## src/rtl/ife_pkg.sv

```systemverilog
// Shared types and constants for the instruction-fetch block builder and block queue.
package ife_pkg;

    typedef enum logic {
        FILL = 1'b0,
        EMIT = 1'b1
    } state_t;

    localparam logic [31:0] NOP_INSTR_DEFAULT = 32'h0000_0013;

    localparam int unsigned BLK_ID_W    = 8;
    localparam int unsigned BLK_INSTR_W = 32;
    localparam int unsigned BLK_SIZE    = 4;

    // Block payload exchanged between builder and queue (default geometry).
    typedef struct packed {
        logic [BLK_ID_W-1:0]                     id;
        logic [BLK_SIZE-1:0][BLK_INSTR_W-1:0]    slots;
    } block_t;

endpackage

```

## src/rtl/ife_block_builder.sv

```systemverilog
// Packs a serial instruction stream into fixed-size, ID-tagged blocks.
// A flush closes a partial block early and pads the unused slots with NOPs.
module ife_block_builder
    import ife_pkg::*;
#(
    parameter int unsigned     BLOCK_ID_WIDTH = 8,
    parameter int unsigned     INSTR_WIDTH    = 32,
    parameter int unsigned     BLOCK_SIZE     = 4,
    parameter logic [INSTR_WIDTH-1:0] NOP_INSTR = INSTR_WIDTH'(NOP_INSTR_DEFAULT)
) (
    input  logic                                 clk,
    input  logic                                 rst,
    input  logic [INSTR_WIDTH-1:0]               instr_in,
    input  logic                                 instr_valid,
    output logic                                 instr_ready,
    input  logic                                 flush,
    output logic [BLOCK_ID_WIDTH-1:0]            block_id_out,
    output logic [BLOCK_SIZE*INSTR_WIDTH-1:0]    block_out,
    output logic                                 valid_out,
    input  logic                                 ready_downstream,
    output logic [$clog2(BLOCK_SIZE+1)-1:0]      fill_level
);

    localparam int unsigned FILL_W = $clog2(BLOCK_SIZE + 1);
    localparam logic [FILL_W-1:0] LAST_SLOT = FILL_W'(BLOCK_SIZE - 1);

    state_t              state;
    logic                accept_c;
    logic                close_c;
    logic [FILL_W-1:0]   fill_next_c;

    assign accept_c    = instr_valid && instr_ready && (state == FILL);
    assign fill_next_c = fill_level + FILL_W'(accept_c);
    // Block closes on the accept that fills the last slot, or on a flush with something to send.
    assign close_c     = (accept_c && (fill_level == LAST_SLOT))
                       || (flush && ((fill_level != '0) || accept_c));

    always_ff @(posedge clk) begin
        if (rst) begin
            state        <= FILL;
            fill_level   <= '0;
            block_id_out <= '0;
            valid_out    <= 1'b0;
            instr_ready  <= 1'b0;
            for (int unsigned i = 0; i < BLOCK_SIZE; i++) begin
                block_out[i*INSTR_WIDTH +: INSTR_WIDTH] <= NOP_INSTR;
            end
        end else begin
            unique case (state)
                FILL: begin
                    if (accept_c) begin
                        block_out[32'(fill_level)*INSTR_WIDTH +: INSTR_WIDTH] <= instr_in;
                        fill_level <= fill_next_c;
                    end
                    if (close_c) begin
                        // Pad everything past the last real instruction; a full block pads nothing.
                        for (int unsigned i = 0; i < BLOCK_SIZE; i++) begin
                            if (i >= 32'(fill_next_c)) begin
                                block_out[i*INSTR_WIDTH +: INSTR_WIDTH] <= NOP_INSTR;
                            end
                        end
                        state       <= EMIT;
                        valid_out   <= 1'b1;
                        instr_ready <= 1'b0;
                    end else begin
                        instr_ready <= 1'b1;
                    end
                end
                EMIT: begin
                    if (ready_downstream) begin
                        block_id_out <= block_id_out + BLOCK_ID_WIDTH'(1);
                        fill_level   <= '0;
                        state        <= FILL;
                        valid_out    <= 1'b0;
                        instr_ready  <= 1'b1;
                    end
                end
                default: begin
                    state <= FILL;
                end
            endcase
        end
    end

endmodule

```

## config.mk

```make
export PLATFORM = asap7
export DESIGN_NAME = ife_block_builder
export DESIGN_NICKNAME = d
export VERILOG_FILES = /design/src/rtl/ife_pkg.sv /design/src/rtl/ife_block_builder.sv
export SDC_FILE = /design/constraint.sdc
export NUM_CORES = 1
export LEC_CHECK = 0
export BUFFER_PORTS_ARGS = -buffer_cell BUFx2_ASAP7_75t_R
export CORE_ASPECT_RATIO = 0.7
export CORE_UTILIZATION = 30
export CORNER = WC
export CTS_CLUSTER_SIZE = 10
export DETAILED_ROUTE_END_ITERATION = 8
export GPL_TIMING_DRIVEN = 0
export PLACE_DENSITY = 0.6
export SLEW_MARGIN = 20
export SYNTH_ARGS = -nofsm -noshare
export SYNTH_HDL_FRONTEND = slang
export SYNTH_SLANG_ARGS = --single-unit
```

## constraint.sdc

```tcl
# times in ps, capacitances in fF
create_clock -name clk -period 410 [get_ports clk]
set_clock_uncertainty 20 [all_clocks]
set_input_delay 20.5 -clock clk [delete_from_list [all_inputs] [get_ports clk]]
set_output_delay 20.5 -clock clk [all_outputs]
set_load 2 [all_outputs]
```

# After elaboration in Yosys (flattened, before gate mapping)
# Index checks and enable logic that the tools add are counted.
word_totals:
  register_bits: 142
  out_inout_bits: 141
  wordCells: 49
classes:
  add_sub_neg: 3
  magnitude_cmp: 4
  n_eq_ne: 4
  shift: 2
  n_mux: 19
  bitwise: 1
  n_reduce_logical: 10
op_table:
  columns: ["op", "n"]
  rows:
  - ["2-to-1 mux 128 bit", 2]
  - ["bitwise mux 128 bit", 1]
  - ["2-to-1 mux 32 bit", 4]
  - ["variable shift 32 x 34 -> 128 bit (first input constant)", 1]
  - ["indexed part select 32 x 34 -> 128 bit", 1]
  - ["negator 8 -> 34 bit", 1]
  - ["adder 8 x 1 -> 8 bit (second input constant)", 1]
  - [">= comparator 1 x 3 -> 1 bit (first input constant)", 2]
  - [">= comparator 2 x 3 -> 1 bit (first input constant)", 2]
  - ["2-to-1 mux 1 bit", 6]
  - ["2-to-1 mux 3 bit", 2]
  - ["!= test 2 bit (second input constant)", 3]
  - ["case mux 1 bit (2 select lines)", 3]
  - ["case mux 3 bit (2 select lines)", 1]
  - ["AND reduction 2 bit", 3]
  - ["logical AND 1 bit", 4]
  - ["adder 3 x 1 -> 3 bit", 1]
  - ["equality test 3 x 2 -> 1 bit (second input constant)", 1]
  - ["nonzero test 3 bit", 1]
  - ["logical OR 1 bit", 2]
  - ["NOT 1 bit", 1]

# Longest topological paths before layout
# Gate-level depths: netlist of run 1.
logic_depth:
  word_depth: 7
  mapped_depth: 9

# Worst setup path after synthesis of run 1
# Ideal clock, no wire load.
synth_timing:
  path_kind: "register to register"
  startpoint: "register fill_level[1]"
  endpoint: "register block_out[101]"
  setup_ps: 27.6
  arrival_time_ps: 404.5
  slack_ps: -42.1
  path_stages_with_launch: 9
  path_buffers: 3
  cell_sequence: "DFFHQNx1 -> OR2x2 -> OR4x1 -> OR2x2 -> BUFx6f -> BUFx6f -> NAND2x1 -> OA211x2 -> BUFx2"
synth_between:
  elab_chain_cells: 6
  elab_cells_between_ends: 15
  classes_between: "add/sub (2); order compare (1); eq/ne (1); shift (2); mux (4); reduce/logical (5)"
synth_rtl:
  columns: ["element", "line_no", "text"]
  rows:
  - ["start: declaration", "ife_block_builder.sv:21", "output logic [$clog2(BLOCK_SIZE+1)-1:0] fill_level"]
  - ["start signal: assignment", "ife_block_builder.sv:53", "fill_level <= fill_next_c;"]
  - ["negator 8 -> 34 bit", "ife_block_builder.sv:52", "block_out[32'(fill_level)*INSTR_WIDTH +: INSTR_WIDTH] <= instr_in;"]
  - ["indexed part select 32 x 34 -> 128 bit or variable shift 32 x 34 -> 128 bit (tied branches)", "ife_block_builder.sv:52", null]
  - ["bitwise mux 128 bit", "ife_block_builder.sv:52", null]
  - ["2-to-1 mux 128 bit", "ife_block_builder.sv:51", "if (accept_c) begin"]
  - ["2-to-1 mux 32 bit", "ife_block_builder.sv:58", "if (i >= 32'(fill_next_c)) begin"]
  - ["2-to-1 mux 128 bit (*)", "ife_block_builder.sv:55", "if (close_c) begin"]
  - ["end signal: indexed assignment", "ife_block_builder.sv:52", null]
  - ["end: declaration", "ife_block_builder.sv:18", "output logic [BLOCK_SIZE*INSTR_WIDTH-1:0] block_out,"]
# Every way passes the cells marked *; elsewhere a longest branch is shown, timed or not.
# A chain may end at the register's enable or synchronous reset.

# Worst setup path after layout of run 1
layout_timing:
  startpoint: "register fill_level[1]"
  endpoint: "register block_out[73]"
# Same word-level chain as after synthesis.

==> flow_summary.json, run 1 <==
{
  "crit_path_end_kind": "flop",
  "seq_power_share": 0.423,
  "detail_routed_net_length_per_standard_cell_um": 2.444,
  "path_cells": "BUFx6f > INVx4 > AND4x1 > BUFx6f > AOI211x1 > AO32x2 > BUFx6f > AO32x1 > BUFx3",
  "cts_buffers": 17,
  "post_synth_most_frequent_cells": "INVx1_ASAP7_75t_R (145), DFFHQNx1_ASAP7_75t_R (142), BUFx2_ASAP7_75t_R (105)",
  "comb_power_share": 0.177,
  "postSynthRegisterBits": 142,
  "yosysMostFrequentCell": "INVx1_ASAP7_75t_R",
  "totalWireLength_um": 2705,
  "combined_area_of_the_multi_input_logic_cells_um2": 27.99,
  "grt.total_usage": 0.08762,
  "hold_slack_ps": 13.57,
  "clk_path_buf_depth": 2,
  "slew_headroom": 0.5963,
  "die_x_um": 22.36,
  "vdd.ir_drop.worst_mv": 1.985,
  "final_hold_viol_count": 0,
  "vias_in_the_first_global_route": 6748,
  "synth_cells": 686,
  "detailedRoute.firstPassIterationCount": 4,
  "leakage_nw": 1951,
  "areaGrowthSynthToFinish_pct": 41.29,
  "dominant_combinational_cell_family_by_area_after_synthesis": "buffers and inverters",
  "remaining_drc_errors": 0,
  "run_status": "finished with violations",
  "io_pins": 178,
  "seqCellArea_um2": 41.41,
  "asyncSetResetFlopFracSynth": 0,
  "rsz0062_at_grt": "yes",
  "start_kind": "flop",
  "num_rows": 52,
  "synth_top_area_cell": "DFFHQNx1_ASAP7_75t_R",
  "period_needed_ps": 458.5,
  "portBuffers": 176,
  "instances_no_fill": 1107,
  "fraction_of_layout_cells_with_a_size_suffix_above_1": 0.5573,
  "timing.critical_path.arrival_ps": 556,
  "dr_total_vias": 7306,
  "switching_power_w": 0.0001963,
  "overflow_left_after_global_routing": 0,
  "violations": "negative setup slack",
  "ctsRootBufferMaster": "BUFx4_ASAP7_75t_R",
  "sequential_share_of_the_synthesized_area": 0.4759,
  "via_per_inst": 6.600,
  "synth.cell_area_um2": 87.01,
  "timing.final.setup_violations": 133,
  "synth_top_area_share": 0.4759,
  "initial_utilization": 0.3052,
  "preCtsSetupSlack_ps": -77.76,
  "detail_route.iter0.violations": 89,
  "grt_pass1_wl_um": 3874,
  "post_synth_main_area_contributors": "DFFHQNx1_ASAP7_75t_R (48%), AO32x1_ASAP7_75t_R (11%), BUFx2_ASAP7_75t_R (8.8%)",
  "power.total_w": 0.0008146,
  "fin_crit_sh": 1.118,
  "max_freq_mhz": 2181,
  "synth_simple_gate_area_share": 0.08613,
  "per_instance_average_area_after_synthesis_um2": 0.1268,
  "die_y_um": 16.25,
  "yosys.area_share.adder": 0,
  "cell_with_the_largest_stage_delay_on_the_worst_path": "DFFHQNx1_ASAP7_75t_R",
  "cts_sinks": 142,
  "critPathMaxStageDelay_ps": 81,
  "cap_viol_max_count": 0,
  "routabilityCongestion": 0.5388,
  "power_density_nw_per_um2": 6626,
  "worst_setup_hold_path_clk_slew_ps": 25,
  "yosys.cell_types.count": 30,
  "clk-insertion-delay-late_ps": 125,
  "area_fraction_in_compound_gates_after_synthesis": 0.2098,
  "n_fill_cell": 1420,
  "core_region_area_um2": 285.1,
  "final_util": 0.4313,
  "critical_path_peak_fanout": 10,
  "worst_margin_slew_ps": 129.2,
  "floorplan.die_area_um2": 363.2,
  "detailedPlacementHpwl_um": 1767,
  "worst-endpoint-required_ps": 508,
  "slew_viol_final": 0,
  "timing.setup.critical_path_class": "flop to flop",
  "antenna_violating_nets_post_route": 0,
  "n_antenna_cell": 0,
  "crit_path_most_repeated_cell": "BUFx6f_ASAP7_75t_R",
  "synth_flop_cell": "DFFHQNx1_ASAP7_75t_R",
  "ys_warn_count": 1,
  "timing.hold.worst.class": "primary input to flop",
  "pin_count_of_the_biggest_net_entering_global_routing": 17,
  "setup_ws_ps": -48.53,
  "numPlacedInstances": 966,
  "sw_frac_of_total": 0.2410,
  "h-tree-depth": 4,
  "power.clock.fraction": 0.400,
  "syn_nets": 723,
  "cellInternalPower_w": 0.0006163,
  "synth_xor_area_frac": 0.007373,
  "tritoncts": "built",
  "finalNetCount": 1029
}
==> worst paths after layout <==
path | from | end | slack (ps) | cells after the start
max | fill_level[1]$_SDFFE_PP0P_ | block_out[73]$_SDFFE_PP0N_ | -49 | 9
min | instr_valid | fill_level[1]$_SDFFE_PP0P_ | 14 | 5
max reg2reg | fill_level[1]$_SDFFE_PP0P_ | block_out[73]$_SDFFE_PP0N_ | -49 | 9
min reg2reg | block_out[1]$_SDFFE_PP1N_ | block_out[1]$_SDFFE_PP1N_ | 58 | 1
==> what timing repair did <==
action                                  in CTS  in global routing
cloned                                       6                  6
hold endpoints to repair                   138                  0
endpoints found under the setup margin     130                134
resized for setup                           68                 63
pin swaps                                   47                 58
setup buffers                               32                 17
hold buffers                               133                  0
==> kinds of logic after synthesis <==
family | count (synthesis)
flops | 142
compound gates | 154
buf+inv | 304
xor+xnor | 4
simple gates | 82
==> final cells by class <==
cell class	instances	area share
multi-input combinational	240	0.2277
clock inverter	2	0.001423
buffer	74	0.07045
inverter	148	0.05361
tap	104	0.02467
timing repair buffer	369	0.2438
clock buffer	28	0.04151
sequential	142	0.3368
==> cell usage in the layout (no fill, tap or decap), types with 6 or more instances in the layout <==
cell type,instances
AO32x1_ASAP7_75t_R,84
BUFx2_ASAP7_75t_R,348
BUFx3_ASAP7_75t_R,44
INVx1_ASAP7_75t_R,144
BUFx12f_ASAP7_75t_R,15
OA211x2_ASAP7_75t_R,32
AOI21x1_ASAP7_75t_R,6
BUFx6f_ASAP7_75t_R,37
AND2x2_ASAP7_75t_R,7
AOI22x1_ASAP7_75t_R,10
NAND2x2_ASAP7_75t_R,21
AND3x1_ASAP7_75t_R,10
AO21x1_ASAP7_75t_R,7
BUFx10_ASAP7_75t_R,20
DFFHQNx1_ASAP7_75t_R,142
AND4x1_ASAP7_75t_R,7
NAND2x1_ASAP7_75t_R,17
==> per-layer routing <==
metal,up-vias,wire length (µm),part of all wire,GRT usage
M1,2793,-,-,-
M2,3915,1147,0.42,0.2087
M6,0,0,0,0
M7,-,0,0,0
M4,112,324,0.12,0.04625
M5,0,99,0.037,0.02420
M3,486,1135,0.42,0.1523
==> worst max-delay path: cells and delay by family, from the launching register on <==
kind,cells,cell delay (ps)
flip-flops,1,81
buffers and inverters,5,152
AO/OA/AOI/OAI,3,142
AND/OR/NAND/NOR,1,48
==> flip-flops by register name, summed over array words and instances (netlist names) <==
name and flops:
state 1, block_out 128, valid_out 1, fill_level 3
instr_ready 1, block_id_out 8
==> power by group through the flow <==
stage	combinational (W)	clock (W)	sequential, W
3_3_place_gp	0.000102	0	0.000356
3_5_place_dp	0.000102	0	0.000356
6_report	0.000144	0.000326	0.000345
2_1_floorplan	0.0000692	0	0.000356
4_1_cts	0.000138	0.000329	0.000345
5_1_grt	0.000151	0.000341	0.000345
==> stage by stage <==
step	cell area, µm²	TNS (ps)
after floorplan	88.87	-2986
after detailed placement	104.7	-7736
final	122.9	-4302
after global routing	122.9	-5749
after CTS	120.5	-5275
after global placement	104.7	-8006
Note: power is estimated with default switching activity, not from simulation.
==> run 2: changes to the inputs <==
- ABC_AREA: unset -> 1
- PLACE_DENSITY: 0.6 -> 0.59
- SLEW_MARGIN: 20 -> unset
==> run 2 against run 1 <==
Against the previous run: the flow still finishes with violations (negative setup slack); via count grew 41%; design area grew 34%; clock power grew 29%; combinational power grew 8%; synthesized cell count grew 49%; clock-buffer cell count is the same; global-route usage grew 0.21 points; wire length grew 38%; worst setup slack gained 26 ps; critical endpoint is now block_out[96]$_SDFFE_PP1N_; largest cell class is now multi-input combinational cells.
==> flow_summary.json, run 2 <==
{
  "clk-insertion-delay-late_ps": 114,
  "synth_top_area_cell": "DFFHQNx1_ASAP7_75t_R",
  "totalWireLength_um": 3732,
  "synth.cell_area_um2": 122.2,
  "max_freq_mhz": 2315,
  "worst_margin_slew_ps": 113.8,
  "detail_routed_net_length_per_standard_cell_um": 2.480,
  "detail_route.iter0.violations": 132,
  "cts_sinks": 142,
  "final_hold_viol_count": 0,
  "worst-endpoint-required_ps": 479,
  "worst-r2r-setup-slack_ps": -22,
  "sum_of_buffers_and_inverters_on_the_critical_path": 2,
  "setup_ws_ps": -22.05,
  "detailedPlacementHpwl_um": 2726,
  "ctsRootBufferMaster": "BUFx8_ASAP7_75t_R",
  "postSynthRegisterBits": 142,
  "n_fill_cell": 2026,
  "detailedRoute.firstPassIterationCount": 4,
  "ys_warn_count": 1,
  "power_density_nw_per_um2": 5566,
  "areaGrowthSynthToFinish_pct": 35.01,
  "cts_buffers": 17,
  "via_per_inst": 6.859,
  "post_synth_most_frequent_cells": "INVx1_ASAP7_75t_R (174), DFFHQNx1_ASAP7_75t_R (142), NOR2x1_ASAP7_75t_R (105)",
  "grt.total_usage": 0.08976,
  "period_needed_ps": 432.0,
  "n_antenna_cell": 0,
  "remaining_drc_errors": 0,
  "max_flop_register": "block_out",
  "violations": "negative setup slack",
  "crit_path_end_kind": "flop",
  "timing.hold.worst.class": "primary input to flop",
  "post_synth_main_area_contributors": "DFFHQNx1_ASAP7_75t_R (34%), AOI21x1_ASAP7_75t_R (9.4%), OAI21x1_ASAP7_75t_R (9.3%)",
  "synth_top_area_share": 0.3387,
  "syn_nets": 1058,
  "post_dp_cell_area_um2": 139.0,
  "worstRegToRegCells": 8,
  "critPathTopFamily": "simple AND/OR/NAND/NOR gates",
  "per_instance_average_area_after_synthesis_um2": 0.1197,
  "slew_viol_final": 0,
  "fin_crit_sh": 1.054,
  "rsz0062_at_grt": "yes",
  "fraction_of_layout_cells_with_a_size_suffix_above_1": 0.3650,
  "finalNetCount": 1406,
  "layout_commonest_cell": "BUFx2_ASAP7_75t_R",
  "floorplan.die_area_um2": 493.5,
  "crit_cells": 8,
  "grt_pass1_wl_um": 5384,
  "portBuffers": 176,
  "asyncSetResetFlopFracSynth": 0,
  "crit_path_most_repeated_cell": "AND3x4_ASAP7_75t_R",
  "path_cells": "BUFx3 > AND3x4 > AOI21x1 > AND2x2 > AND3x4 > BUFx12f > NOR2x2 > NAND2x1",
  "die_y_um": 18.89,
  "num_rows": 62,
  "final_cell_mix": "BUFx2_ASAP7_75t_R (323), INVx1_ASAP7_75t_R (172), DFFHQNx1_ASAP7_75t_R (142)",
  "antenna_violating_nets_post_route": 0,
  "synth_flop_cell": "DFFHQNx1_ASAP7_75t_R",
  "yosysMostFrequentCell": "INVx1_ASAP7_75t_R",
  "timing.setup.critical_path_class": "flop to flop",
  "worst_hold_path.num_cells": 5,
  "pin_count_of_the_biggest_net_entering_global_routing": 20,
  "top_regs": "block_out: 128 flops, block_id_out: 8 flops, fill_level: 3 flops",
  "io_pins": 178,
  "critPathMaxStageDelay_ps": 87,
  "h-tree-depth": 4,
  "die_x_um": 26.13,
  "overflow_left_after_global_routing": 0,
  "synth_cells": 1021,
  "slew_headroom": 0.6445,
  "core_region_area_um2": 403.2,
  "stdcell_area_um2": 165.0,
  "dr_total_vias": 10320,
  "start_kind": "flop",
  "tritoncts": "built",
  "run_status": "finished with violations",
  "leakage_nw": 2566,
  "yosys.cell_types.count": 28,
  "vias_in_the_first_global_route": 9213,
  "sequential_share_of_the_synthesized_area": 0.3387,
  "routabilityCongestion": 0.5481,
  "vdd.ir_drop.worst_mv": 2.906,
  "timing.critical_path.arrival_ps": 501,
  "clk_path_buf_depth": 2,
  "cell_with_the_largest_stage_delay_on_the_worst_path": "DFFHQNx1_ASAP7_75t_R",
  "initial_utilization": 0.3032,
  "cap_viol_max_count": 0,
  "numPlacedInstances": 1321,
  "critical_path_peak_fanout": 6,
  "worst_setup_hold_path_clk_slew_ps": 18,
  "largest_reg_flops": 128,
  "instances_no_fill": 1505,
  "timing.final.setup_violations": 87
}
-- run 2: worst paths after layout --
path                               start                     endpoint
min reg2reg  block_out[107]$_SDFFE_PP0N_  block_out[107]$_SDFFE_PP0N_
max reg2reg   fill_level[0]$_SDFFE_PP0P_   block_out[96]$_SDFFE_PP1N_
min                         instr_in[29]  block_out[125]$_SDFFE_PP0N_
max           fill_level[0]$_SDFFE_PP0P_   block_out[96]$_SDFFE_PP1N_
-- run 2: cell families after synthesis --
kind of cell,Yosys count,share of synthesized area
xor gates and xnor gates,2,0.002624
AOI/OAI and AO/OA,339,0.3120
and+or+nand+nor,275,0.2233
buffers and inverters,263,0.1233
DFF,142,0.3387
-- run 2: per-layer routing --
metal | vias up | global-route usage | wire [µm]
M6 | 0 | 0 | 0
M3 | 592 | 0.1659 | 1704
M5 | 0 | 0.02119 | 102
M7 | - | 0 | 0
M2 | 5640 | 0.2256 | 1587
M4 | 136 | 0.02693 | 337
M1 | 3955 | - | -
-- run 2: area by class of cell --
class	instances	area (µm²)	area share
plain buffers	80	11.01	0.06670
clock buffers	28	6.867	0.04161
clock inverters	3	0.2187	0.001325
inverters	182	8.223	0.04983
multi-input cells	617	66.94	0.4056
flip-flops and latches	142	41.41	0.2509
well taps	124	3.616	0.02191
repair buffers	329	26.75	0.1621
-- run 2: power by group --
group / internal, W / switching [W] / leakage (nW) / total, W
Sequential: 0.000337 / 0.00000540 / 370 / 0.000343
Combinational: 0.0000700 / 0.0000844 / 2050 / 0.000156
Clock: 0.000275 / 0.000144 / 148 / 0.000419
Total: 0.000682 / 0.000234 / 2570 / 0.000919
-- run 2: stage by stage --
step | TNS [ps] | setup WS [ps] | hold slack [ps] | total power, W | util
floorplan | -310.5 | -8.907 | 13.99 | 0.0004340 | -
global placement | -5042 | -68.92 | 55.03 | 0.0004682 | 0.3449
detailed placement | -5189 | -69.52 | 55.65 | 0.0004687 | 0.3449
CTS | -641.6 | -18.85 | 0.6684 | 0.0009085 | 0.3947
global route | -1906 | -31.46 | 4.348 | 0.0009410 | 0.4093
finish | -580.9 | -22.05 | 0.6920 | 0.0009186 | 0.4093
-- run 2: timing repair --
item | 4_1_cts | 5_1_grt
pin swaps | 16 | 26
endpoints found under the hold margin | 135 | 1
endpoints found under the setup margin | 132 | 134
hold buffers | 98 | 1
resized for setup | 82 | 76
setup buffers | 22 | 22
cloned | 5 | 6
-- run 2: worst min-delay path: stages --
cell                  delay (ps)
BUFx2_ASAP7_75t_R             23
BUFx2_ASAP7_75t_R             29
BUFx2_ASAP7_75t_R             40
INVx1_ASAP7_75t_R             18
AOI211x1_ASAP7_75t_R          23
==> run 3: changes to the inputs <==
- CORE_MARGIN: unset -> 2
- CORE_UTILIZATION: 30 -> 45
- PLACE_DENSITY: 0.59 -> 0.78
==> run 3 against run 2 <==
Against the previous run: the flow still finishes with violations (negative setup slack); maximum frequency rose by 0.43%; combinational power is 4% lower; sequential share of layout area grew 0.56 points; utilization up 20 points; first-iteration DRC count increased by 40%; critical endpoint is now block_out[102]$_SDFFE_PP0N_; largest cell class unchanged; largest power group unchanged.
==> flow_summary.json, run 3 (synthesized netlist as in run 2, its figures left out) <==
{
  "overflow_left_after_global_routing": 0,
  "vias_in_the_first_global_route": 9259,
  "die_x_um": 23.70,
  "grt.total_usage": 0.09838,
  "dr_total_vias": 10580,
  "fin_crit_sh": 1.049,
  "via_per_inst": 7.065,
  "timing.critical_path.arrival_ps": 511,
  "portBuffers": 176,
  "clk-insertion-delay-late_ps": 127,
  "initial_utilization": 0.4619,
  "fraction_of_layout_cells_with_a_size_suffix_above_1": 0.3694,
  "grt_pass1_wl_um": 5234,
  "worst_margin_slew_ps": 113.2,
  "die_y_um": 17.79,
  "worst-r2r-setup-slack_ps": -20,
  "rsz0062_at_grt": "yes",
  "detailedPlacementHpwl_um": 2642,
  "totalWireLength_um": 3579,
  "num_rows": 50,
  "top_regs": "block_out: 128 flops, block_id_out: 8 flops, fill_level: 3 flops",
  "power.total_w": 0.0008416,
  "leakage_nw": 2447,
  "cts_buffers": 17,
  "h-tree-depth": 4,
  "largest_reg_flops": 128,
  "clk_path_buf_depth": 2,
  "final_hold_viol_count": 0,
  "slew_headroom": 0.6461,
  "tritoncts": "built",
  "io_pins": 178,
  "critical_path_peak_fanout": 5,
  "detail_route.wirelength.m2_um": 1323,
  "stdcell_area_um2": 161.5,
  "worst_setup_hold_path_clk_slew_ps": 22,
  "post_dp_cell_area_um2": 138.3,
  "power_density_nw_per_um2": 5212,
  "timing.hold.worst.class": "primary input to flop",
  "preCtsSetupSlack_ps": -46.78,
  "core_region_area_um2": 264.6,
  "finalNetCount": 1422,
  "final_cell_mix": "BUFx2_ASAP7_75t_R (356), INVx1_ASAP7_75t_R (172), DFFHQNx1_ASAP7_75t_R (142)",
  "routabilityCongestion": 0.5857,
  "max_flop_register": "block_out",
  "ctsRootBufferMaster": "BUFx4_ASAP7_75t_R",
  "run_status": "finished with violations",
  "tns_ps": -1183,
  "period_needed_ps": 430.2,
  "remaining_drc_errors": 0,
  "slew_viol_final": 0,
  "crit_path_end_kind": "flop",
  "antenna_violating_nets_post_route": 0,
  "vdd.ir_drop.worst_mv": 2.517,
  "worst-endpoint-required_ps": 491,
  "n_antenna_cell": 0,
  "detailedRoute.firstPassIterationCount": 4,
  "cap_viol_max_count": 0,
  "cts_sinks": 142,
  "layout_commonest_cell": "BUFx2_ASAP7_75t_R",
  "setup_ws_ps": -20.19,
  "uppermost_routed_layer": "M5",
  "timing.setup.critical_path_class": "flop to flop",
  "pin_count_of_the_biggest_net_entering_global_routing": 20,
  "detail_route.iter0.violations": 185,
  "detail_routed_net_length_per_standard_cell_um": 2.391,
  "floorplan.die_area_um2": 421.6,
  "m4WireLength_um": 476,
  "start_kind": "flop",
  "areaGrowthSynthToFinish_pct": 32.08,
  "hold_slack_ps": 7.766,
  "violations": "negative setup slack",
  "detailroute.wirelength.m3_um": 1671,
  "max_freq_mhz": 2325,
  "timing.final.setup_violations": 113
}
run 3: cell count changes in the layout (fill, tap and decap cells not counted), moves of 3 or more:
| cell | previous run | this run |
|---|---|---|
| BUFx10_ASAP7_75t_R | 2 | 21 |
| BUFx12f_ASAP7_75t_R | 24 | 15 |
| BUFx16f_ASAP7_75t_R | 16 | 0 |
| BUFx2_ASAP7_75t_R | 323 | 356 |
| BUFx3_ASAP7_75t_R | 24 | 21 |
| BUFx4f_ASAP7_75t_R | 6 | 10 |
| BUFx6f_ASAP7_75t_R | 40 | 25 |
run 3: area by class of cell:
| class | count | area [µm²] |
|---|---|---|
| sequential | 142 | 41.41 |
| buffer | 78 | 9.200 |
| multi-input combinational | 617 | 66.72 |
| clock inverter | 5 | 0.3937 |
| timing repair buffer | 347 | 27.19 |
| clock buffer | 26 | 5.409 |
| inverter | 182 | 8.223 |
| fill | 1311 | 103.2 |
| tap | 100 | 2.916 |
run 3: through the flow:
step / utilization / std cells
after CTS: 0.5992 / 1480
after floorplan: - / 1021
after detailed placement: 0.5228 / 1297
final: 0.6101 / 1497
after global placement: 0.5228 / 1297
after global routing: 0.6101 / 1497
run 3: power by group:
group | leakage [nW] | total (W) | switching, W | internal (W)
Combinational | 1960 | 0.000149 | 0.0000829 | 0.0000644
Clock | 118 | 0.000351 | 0.000132 | 0.000219
Sequential | 370 | 0.000341 | 0.00000520 | 0.000336
Total | 2450 | 0.000842 | 0.000220 | 0.000619
run 3: path summary, 6_finish.rpt:
| path | start | to | cells past startpoint |
|---|---|---|---|
| setup / recovery | state$_SDFF_PP0_ | block_out[102]$_SDFFE_PP0N_ | 9 |
| hold / removal | instr_in[27] | block_out[27]$_SDFFE_PP0N_ | 5 |
| setup reg to reg | state$_SDFF_PP0_ | block_out[102]$_SDFFE_PP0N_ | 9 |
| hold reg to reg | block_id_out[6]$_SDFFE_PP0P_ | block_id_out[6]$_SDFFE_PP0P_ | 2 |
run 3: per-layer routing:
layer,vias up,global-route usage
M4,135,0.04332
M5,0,0.02003
M6,0,0
M7,-,0
M3,764,0.1889
M1,3988,-
M2,5689,0.2277
run 3: worst max-delay path, stage by stage (launching register included):
cell and delay [ps]:
DFFHQNx1_ASAP7_75t_R 91, AND2x4_ASAP7_75t_R 43, BUFx2_ASAP7_75t_R 31, NAND2x1_ASAP7_75t_R 17, AOI21x1_ASAP7_75t_R 31, AND2x2_ASAP7_75t_R 46
AND3x4_ASAP7_75t_R 44, BUFx12f_ASAP7_75t_R 33, BUFx12f_ASAP7_75t_R 28, AOI211x1_ASAP7_75t_R 19
run 3: repair_timing:
action                                  4_1_cts  5_1_grt
hold buffers                                126        5
endpoints found under the setup margin      120      133
resized for setup                            68       35
pin swaps                                    28       33
gates cloned                                  3        4
setup buffers                                26        9
endpoints found under the hold margin       136        5
